===== config.mk =====
export PLATFORM = ihp-sg13g2
export DESIGN_NAME = note_player_flat
export DESIGN_NICKNAME = d
export VERILOG_FILES = /design/src/rtl/note_player_pkg.sv /design/src/rtl/note_player_if.sv /design/src/rtl/note_step_rom.sv /design/src/rtl/note_player.sv /design/src/flat_wrapper.sv
export SDC_FILE = /design/constraint.sdc
export NUM_CORES = 1
export LEC_CHECK = 0
export ABC_AREA = 1
export BUFFER_PORTS_ARGS = -buffer_cell sg13g2_buf_4
export CAP_MARGIN = 40
export CORE_MARGIN = 20
export CORE_UTILIZATION = 58
export DETAILED_ROUTE_END_ITERATION = 8
export PLACE_DENSITY = 0.77
export SYNTH_ARGS = -nofsm -noshare
export SYNTH_HDL_FRONTEND = slang
export SYNTH_SLANG_ARGS = --single-unit

===== constraint.sdc =====
create_clock -name clk -period 2 [get_ports clk]
set_clock_uncertainty 0.05 [all_clocks]
set_input_delay 0.4 -clock clk [delete_from_list [all_inputs] [get_ports clk]]
set_output_delay 0.4 -clock clk [all_outputs]
set_load 0.02 [all_outputs]

===== src/rtl/note_player_pkg.sv =====
// Shared types and constants for the note player.
// Holds the FSM encoding, the rest note index and the phase-step table.
package note_player_pkg;

    localparam int NP_ACC_W  = 20;
    localparam int NP_NOTE_W = 6;
    localparam int NP_DUR_W  = 6;

    typedef enum logic [1:0] {
        ST_IDLE = 2'd0,
        ST_LOAD = 2'd1,
        ST_PLAY = 2'd2,
        ST_DONE = 2'd3
    } state_t;

    localparam logic [NP_NOTE_W-1:0] NOTE_REST = '0;

    // Equal-tempered steps; index 20 is exactly 2^14 (half period 32 clk)
    localparam logic [NP_ACC_W-1:0] STEP_TABLE [64] = '{
        20'd0,
        20'd5468,   20'd5793,   20'd6137,   20'd6502,
        20'd6889,   20'd7298,   20'd7732,
        20'd8192,   20'd8679,   20'd9195,   20'd9742,
        20'd10321,  20'd10935,  20'd11585,  20'd12274,
        20'd13004,  20'd13777,  20'd14596,  20'd15464,
        20'd16384,  20'd17358,  20'd18390,  20'd19484,
        20'd20643,  20'd21870,  20'd23170,  20'd24548,
        20'd26008,  20'd27554,  20'd29193,  20'd30929,
        20'd32768,  20'd34716,  20'd36781,  20'd38968,
        20'd41285,  20'd43740,  20'd46341,  20'd49096,
        20'd52016,  20'd55109,  20'd58386,  20'd61858,
        20'd65536,  20'd69433,  20'd73562,  20'd77936,
        20'd82570,  20'd87480,  20'd92682,  20'd98193,
        20'd104032, 20'd110218, 20'd116772, 20'd123716,
        20'd131072, 20'd138866, 20'd147123, 20'd155872,
        20'd165140, 20'd174960, 20'd185364, 20'd196386
    };

endpackage


===== src/rtl/note_player_if.sv =====
// Note handshake between the song reader (master) and the player (slave).
interface note_player_if
    import note_player_pkg::*;
#(
    parameter int NOTE_W = NP_NOTE_W,
    parameter int DUR_W  = NP_DUR_W
);

    logic              new_note;
    logic [NOTE_W-1:0] note;
    logic [DUR_W-1:0]  duration;
    logic              note_done;
    logic              busy;

    modport master (
        output new_note,
        output note,
        output duration,
        input  note_done,
        input  busy
    );

    modport slave (
        input  new_note,
        input  note,
        input  duration,
        output note_done,
        output busy
    );

endinterface


===== src/rtl/note_step_rom.sv =====
// Registered phase-step lookup; one cycle from address to step.
module note_step_rom
    import note_player_pkg::*;
(
    input  logic                 clk,
    input  logic                 reset_n,
    input  logic [NP_NOTE_W-1:0] i_addr,
    output logic [NP_ACC_W-1:0]  o_step
);

    logic [NP_ACC_W-1:0] r_step;

    always_ff @(posedge clk or negedge reset_n) begin
        if (!reset_n) begin
            r_step <= '0;
        end else begin
            r_step <= STEP_TABLE[i_addr];
        end
    end

    assign o_step = r_step;

endmodule


===== src/rtl/note_player.sv =====
// Plays one note as a square wave for a number of beats, then pulses note_done.
// Define NOTE_PLAYER_GAP_EN to silence the final beat of notes lasting 2+ beats.
module note_player
    import note_player_pkg::*;
#(
    parameter int ACC_W  = NP_ACC_W,
    parameter int NOTE_W = NP_NOTE_W,
    parameter int DUR_W  = NP_DUR_W
)
(
    input  logic         clk,
    input  logic         reset_n,
    input  logic         play,
    input  logic         beat,
    note_player_if.slave np,
    output logic         tone
);

    state_t            r_state;
    logic [NOTE_W-1:0] r_note;
    logic [DUR_W-1:0]  r_dur;
    logic [DUR_W-1:0]  r_beat_cnt;
    logic [ACC_W-1:0]  r_acc;
    logic              r_done;
    logic              r_busy;
    logic              r_tone;

    logic [NP_ACC_W-1:0] w_step_rom;
    logic [ACC_W-1:0]    w_step;
    logic [ACC_W-1:0]    w_acc_sum;
    logic [DUR_W-1:0]    w_cnt_inc;
    logic [DUR_W-1:0]    w_cnt_nxt;
    logic                w_run;
    logic                w_tick;
    logic                w_last;
    logic                w_gap;

    // ROM is addressed by the latched note, so its output settles during LOAD
    note_step_rom u_rom (
        .clk     (clk),
        .reset_n (reset_n),
        .i_addr  (NP_NOTE_W'(r_note)),
        .o_step  (w_step_rom)
    );

    assign w_step    = ACC_W'(w_step_rom);
    assign w_acc_sum = r_acc + w_step;
    assign w_run     = play && (r_note != NOTE_W'(NOTE_REST));
    assign w_tick    = beat && play;
    assign w_cnt_inc = r_beat_cnt + DUR_W'(1);
    assign w_last    = w_tick && (w_cnt_inc == r_dur);
    assign w_cnt_nxt = w_tick ? w_cnt_inc : r_beat_cnt;

`ifdef NOTE_PLAYER_GAP_EN
    assign w_gap = (r_dur >= DUR_W'(2)) &&
                   (w_cnt_nxt == r_dur - DUR_W'(1));
`else
    assign w_gap = 1'b0;
`endif

    always_ff @(posedge clk or negedge reset_n) begin
        if (!reset_n) begin
            r_state    <= ST_IDLE;
            r_note     <= '0;
            r_dur      <= '0;
            r_beat_cnt <= '0;
            r_acc      <= '0;
            r_done     <= 1'b0;
            r_busy     <= 1'b0;
            r_tone     <= 1'b0;
        end else if (np.new_note) begin
            // A new note always wins, aborting whatever is in flight
            r_state    <= ST_LOAD;
            r_note     <= np.note;
            r_dur      <= np.duration;
            r_beat_cnt <= '0;
            r_acc      <= '0;
            r_done     <= 1'b0;
            r_busy     <= 1'b1;
            r_tone     <= 1'b0;
        end else begin
            unique case (r_state)
                ST_IDLE: begin
                    r_done <= 1'b0;
                    r_busy <= 1'b0;
                    r_tone <= 1'b0;
                end
                ST_LOAD: begin
                    r_acc      <= '0;
                    r_beat_cnt <= '0;
                    r_tone     <= 1'b0;
                    if (r_dur == '0) begin
                        r_state <= ST_DONE;
                        r_done  <= 1'b1;
                        r_busy  <= 1'b0;
                    end else begin
                        r_state <= ST_PLAY;
                        r_busy  <= 1'b1;
                    end
                end
                ST_PLAY: begin
                    if (w_run) begin
                        r_acc <= w_acc_sum;
                    end
                    if (w_last) begin
                        r_state <= ST_DONE;
                        r_done  <= 1'b1;
                        r_busy  <= 1'b0;
                        r_tone  <= 1'b0;
                    end else begin
                        r_beat_cnt <= w_cnt_nxt;
                        r_tone     <= w_run && !w_gap &&
                                      w_acc_sum[ACC_W-1];
                    end
                end
                ST_DONE: begin
                    r_state <= ST_IDLE;
                    r_done  <= 1'b0;
                    r_busy  <= 1'b0;
                    r_tone  <= 1'b0;
                end
            endcase
        end
    end

    assign np.note_done = r_done;
    assign np.busy      = r_busy;
    assign tone         = r_tone;

endmodule

===== src/flat_wrapper.sv =====
// flat-port wrapper written by rule: the top's interface ports become plain ports
module note_player_flat import note_player_pkg::*;
#(
    parameter int ACC_W  = NP_ACC_W,
    parameter int NOTE_W = NP_NOTE_W,
    parameter int DUR_W  = NP_DUR_W
)
  (clk, reset_n, play, beat, tone, np_new_note, np_note, np_duration, np_note_done, np_busy);
  note_player_if #(.NOTE_W(NOTE_W), .DUR_W(DUR_W)) np_i ();
  input  logic clk;
  input  logic reset_n;
  input  logic play;
  input  logic beat;
  output logic tone;
  input wire logic [$bits(np_i.new_note)-1:0] np_new_note;
  input wire logic [$bits(np_i.note)-1:0] np_note;
  input wire logic [$bits(np_i.duration)-1:0] np_duration;
  output wire logic [$bits(np_i.note_done)-1:0] np_note_done;
  output wire logic [$bits(np_i.busy)-1:0] np_busy;
  assign np_i.new_note = np_new_note;
  assign np_i.note = np_note;
  assign np_i.duration = np_duration;
  assign np_note_done = np_i.note_done;
  assign np_busy = np_i.busy;
  note_player #(.ACC_W(ACC_W), .NOTE_W(NOTE_W), .DUR_W(DUR_W)) u_core (.clk(clk), .reset_n(reset_n), .play(play), .beat(beat), .np(np_i), .tone(tone));
endmodule

**After elaboration in Yosys (flattened, before gate mapping)**

Memory sizes are Yosys's and may differ from the RTL's. A register that Yosys moved wholly into a read port is not among the register bits.
Index checks and enable logic that the tools add are counted.

- Reductions and logical operators: 16
- Divide/modulo/power cells: 0
- Bitwise gates (word level): 1
- Mux-type cells: 22
- Shifts and indexed selects: 0
- $lt $le $gt $ge: 0
- Add/subtract/negate cells: 2
- $mul: 0
- Equal/unequal tests: 9

Operators with widths:

| cell | count |
|---|---|
| 20-bit two-way mux | 2 |
| 20-bit case mux with 2 select lines | 1 |
| 20-bit adder | 1 |
| 6-bit two-way mux | 3 |
| 3-bit by 2-bit inequality test with 1-bit output, second input constant | 4 |
| 6-bit case mux with 2 select lines | 1 |
| 1-bit two-way mux | 9 |
| 6-bit NOT with 7-bit output | 1 |
| 6-bit by 1-bit adder with 6-bit output, second input constant | 1 |
| 6-bit == test | 1 |
| 6-bit logical NOT | 1 |
| 1-bit case mux with 3 select lines | 2 |
| 2-bit case mux with 3 select lines | 1 |
| 2-bit AND reduction | 3 |
| 6-bit nonzero test | 1 |
| 2-bit == test, second input constant | 2 |
| 1-bit logical AND | 4 |
| 2-bit two-way mux | 2 |
| 4-bit nonzero test | 1 |
| 3-bit inequality test, second input constant | 1 |
| 3-bit AND reduction | 1 |
| 3-bit nonzero test | 1 |
| 3-bit OR reduction | 1 |
| 2-bit by 1-bit == test with 1-bit output, second input constant | 1 |
| 4 further kinds | 4 |

- Word-level logic and storage cells: 59
- Latch bits: 0
- Memory bits (read-only): 1280
- RAM bits: 0
- Bits of input ports: 17
- Output and inout bits: 3
- Bits in registers: 43
- Memories: 1

Memories:

| memory | words | width | read ports | clocked after memory_dff | write ports | line | source |
|---|---|---|---|---|---|---|---|
| (name not given) | 64 | 20 | 1 | 1 | 0 | note_step_rom.sv:17 | `r_step <= STEP_TABLE[i_addr];` |

**Longest topological paths before layout**

- Depth after elaboration: 6
- Depth in mapped cells: 24
- Depth with buffers taken out: 24

**Hierarchy**

Synthesis repeated with hierarchy kept, for this count alone.

- Cell total of the unflattened synthesis: 615
- Area, all modules: 7638.5 µm²

By module, submodules not included:

| module | cells each | times used | sequential area each (µm²) | area an instance (µm²) |
|---|---|---|---|---|
| note_player | 356 | 1 | 2106.5 | 4741.0 |
| note_step_rom | 259 | 1 | 881.8 | 2897.4 |

**Least setup slack after synthesis**

Ideal clock, no wire load.

- Path type: reg2reg
- Start: register u_core.r_acc[0]
- End: register u_core.r_tone (netlist: u_core.tone)
- Slack: 0.218 ns
- Arrival time: 1.614 ns
- Buffers on the path: 0
- Clock period less this slack: 1.782 ns
- Cell stages (with the launch flop): 24
- Data required time: 1.832 ns
- Setup time: 0.118 ns
- Path through: dfrbpq_1 > nand2_2 > o21ai_1 > nand2_2 > nand2_2 > nand2_2 > nand2_2 > nand2_2 > nand2_2 > nand3_1 > nand2_2 > nand3_1 > nand2_2 > nand2_2 > nand2_2 > nand2_2 > nand2_2 > nand2_2 > nand2_2 > nand3_1 > nand2_2 > nand3_1 > nand2b_2 > and3_1

- Cells in the longest elaborated chain, start to end: 5

RTL lines:

| element | line | source |
|---|---|---|
| from (decl) | note_player.sv:23 | `logic [ACC_W-1:0] r_acc;` |
| from (signal assigned) | note_player.sv:103 | `r_acc <= w_acc_sum;` |
| 20-bit adder | note_player.sv:47 | `assign w_acc_sum = r_acc + w_step;` |
| 1-bit logical AND | note_player.sv:112 | `r_tone <= w_run && !w_gap &&` |
| 1-bit two-way mux | note_player.sv:105 | `if (w_last) begin` |
| 1-bit case mux with 2 select lines | note_player.sv:82 | `unique case (r_state)` |
| 1-bit two-way mux | note_player.sv:71 | `end else if (np.new_note) begin` |
| to (signal assigned) | note_player.sv:112 |  |
| to (decl) | note_player.sv:26 | `logic r_tone;` |

No other way between the ends.
A chain may end at the register's enable or synchronous reset.

**Final worst setup path**

- Start: register u_core.u_rom.r_step[0] (netlist: u_core.u_rom.o_step[0])
- End: register u_core.r_acc[19]

- Cells in the longest elaborated chain, start to end: 4

RTL lines:

| element | line | source |
|---|---|---|
| from (decl) | note_step_rom.sv:11 | `logic [NP_ACC_W-1:0] r_step;` |
| 20-bit adder | note_player.sv:47 |  |
| 20-bit two-way mux | note_player.sv:102 | `if (w_run) begin` |
| 20-bit case mux with 2 select lines | note_player.sv:82 |  |
| 20-bit two-way mux | note_player.sv:71 |  |

No other way between the ends. The select of a mux whose other input is x is not followed.

==> out/qor.txt <==
status: finished with violations
failing checks: fanout limit, setup timing
largest net degree at the start of global routing: 17
Startpoint Class: register
cell mode on critical path: nand2_2
hold path depth: 3
initial core utilization: 60.18%
# DRC: 0
clock latency on the worst-skew pair: 0.33 ns
synthesized area: 0.007441 mm^2
final worst-path cycle share: 100.4%
clock sinks: 61
max-fanout violation count: 1
kind of critical path: reg2reg
Yosys reg bits: 61
fin crit period: 2.008 ns
Worst path depth: 24
Hold Path Class: in2reg
vias: 4,165
WP data required: 2.16 ns
top cells by area, synth: dfrbpq_1 (40%), nand2_1 (11%), o21ai_1 (7.8%)
cts hold-fix bufs: 0
first-pass GRT wire length: 23.39 mm
CP startpoint: u_core.u_rom.o_step[0]
post-synth cell types: 27
Max-cap violations: 0
endpoints failing setup: 1
GR Util All Layers: 8.495%
Slew @ Worst Pin: 0.3782 ns
Antenna Cells: 0
fill count: 600
vias in the first global route: 3,991
core area: 0.01237 mm^2
Synth area leader: dfrbpq_1
slew margin rel.: 84.92%
Post-Syn Instances: 596
post-route insts no fill: 666
count leader, synth: nand2_1
# nets final: 682
crit path max-delay cell type: dfrbpq_1
gr ovfl total: 0
clk slew on worst S/H paths: 0.03 ns
CTS Buffer Depth: 2
Die H: 153.3 um
placed insts: 635
Port-buffer cells: 19
Yosys top cell area share: 40.16%
cell family with most CP delay: simple AND/OR/NAND/NOR gates
register-to-register setup slack: -0.008 ns
Seq/Total Area, Yosys: 40.16%
Crit. End Element: register
Mapped Avg Cell Area: 12.48 um^2
CP Cell Sequence: nand2_2 > o21ai_1 > nand2_2 > nand2_2 > nand2_2 > nand2_2 > nand2_2 > nand2_2 > nand3_1 > nand2_2 > nand3_1 > nand2_2 > nand2_2 > nand2_2 > nand2_2 > nand2_2 > nand2_2 > nand2_2 > nand3_1 > nand2_2 > nand3_1 > nand2b_2 > nand3_1 > nand2_1
CTS H-tree depth: 4
fraction of layout cells with a size suffix above 1: 9.009%
Final Max Tran Viols: 0
reg2reg start: u_core.u_rom.o_step[0]
CP max FO: 4
dominant register cell in the synthesized netlist: dfrbpq_1
drt pass-1 iters: 4
Final Wtd Congestion: 0.4978
Mapped Nets: 613
Num CTS Buffers: 17
CTS tree: done
WL/cell: 21.59 um
Final Hold Vio Count: 0
io pins: 20
multi-input combinational cell area: 0.003894 mm^2
n_taps: 0
Pleak: 301.6 nW
Die ar.: 0.02349 mm^2
R2R depth: 24
DRT iter0 DRCs: 428
initial antenna violation count: 0
Critical Path Max Stage Delay: 0.19 ns
Final TNS setup: -0.007914 ns
WP data arrival: 2.16 ns
post-DP HPWL: 10.95 mm
Area Overhead vs Synth: 12.17%
Routed WL: 14.38 mm
RSZ-0062 raised after global routing: true
synth warn: 1
Final ANT Viol Nets: 0
WP buf/inv: 0
fin worst setup slack: -0.007914 ns
vias per inst: 6.254
Power, Total: 3.308 mW
Pwr Density: 396.4 mW/mm^2
floorplan row count: 29
Worst Hold Launch: np_note[3]
top cells by count, synth: nand2_1 (117), inv_1 (77), nor2_1 (77), o21ai_1 (64), dfrbpq_1 (61)
Fmax achieved: 498.0 MHz
register area: 0.002992 mm^2
Peak VDD IR: 7736 uV
Clock Root Buffer: buf_4
overall die width: 153.3 um
==> area by class of cell <==
type	count	area share, %
repair buffers	68	7.587
multi-input cells	440	46.65
clock inverters	3	0.1957
clock buffers	17	4.696
flip-flops and latches	61	35.85
inverters	77	5.022
==> state kept, by name, indices dropped and copies added, names as in the netlist <==
register / cells
u_core.tone: 1
u_core.r_acc: 20
u_core.np.busy: 1
u_core.r_beat_cnt: 6
u_core.r_note: 6
u_core.r_state: 2
u_core.u_rom.o_step: 18
u_core.r_dur: 6
u_core.np.note_done: 1
==> worst paths after layout <==
| path | endpoint |
|---|---|
| max | u_core.r_acc[19] |
| min | u_core.r_note[3] |
| max reg2reg | u_core.r_acc[19] |
| min reg2reg | u_core.np.note_done |
| max in group asynchronous | u_core.r_acc[13] |
| min in group asynchronous | u_core.u_rom.o_step[0] |
==> metal layers <==
metal   vias to the layer above  track usage [%]  wire [um]
Metal2                     1794            21.84       7005
Metal1                     2120                -          -
Metal3                      245            12.71       5928
Metal4                        6           0.6019       1422
Metal5                        -                0         22
==> per-stage QoR <==
step / cell area (um^2) / setup slack, ns / util [%] / hold slack (ns)
floorplan: 7441 / 0.2183 / - / 0.2206
global placement: 7855 / 0.09251 / 63.52 / 0.2302
detailed placement: 7855 / 0.005426 / 63.52 / 0.2325
CTS: 8263 / 0.001364 / 66.82 / 0.1732
global route: 8346 / -0.1674 / 67.50 / 0.1602
finish: 8346 / -0.007914 / 67.50 / 0.1837
==> worst register-to-register path, delay by kind of cell, from the launching register on <==
kind / cells / stage delay, ns
AND/OR/NAND/NOR: 23 / 1.47
flip-flops: 1 / 0.19
AO/OA/AOI/OAI: 1 / 0.19
==> report_power, final <==
| part | internal, mW | total [mW] | switching [mW] |
|---|---|---|---|
| Clock | 0.606 | 0.957 | 0.351 |
| Combinational | 0.182 | 0.525 | 0.343 |
| Sequential | 1.78 | 1.83 | 0.0458 |
| Total | 2.57 | 3.31 | 0.740 |
==> cells by family (layout without fill, tap and decap cells) <==
| logic type | Yosys count | in the layout | synth area share, % |
|---|---|---|---|
| buffers and inverters | 95 | 165 | 7.511 |
| muxes | 4 | 4 | 0.9754 |
| AOI/OAI and AO/OA | 128 | 128 | 16.24 |
| and+or+nand+nor | 294 | 294 | 32.38 |
| DFF | 61 | 61 | 40.16 |
| xor gates and xnor gates | 14 | 14 | 2.731 |
==> layout by cell type (no fill, tap or decap), types with 10 or more instances in the layout <==
cell,instances
o21ai_1,64
buf_8,16
dfrbpq_1,59
nor2_1,77
nand3_1,35
a21oi_1,48
nand2b_1,11
buf_4,20
nand2_2,17
inv_1,80
xnor2_1,10
nand2_1,117
buf_1,48
nor3_1,10
==> timing repair <==
item	in CTS	in global routing
endpoints found under the setup margin	0	5
resized for setup	0	2
setup buffers	0	11
(Power assumes the default switching activity.)
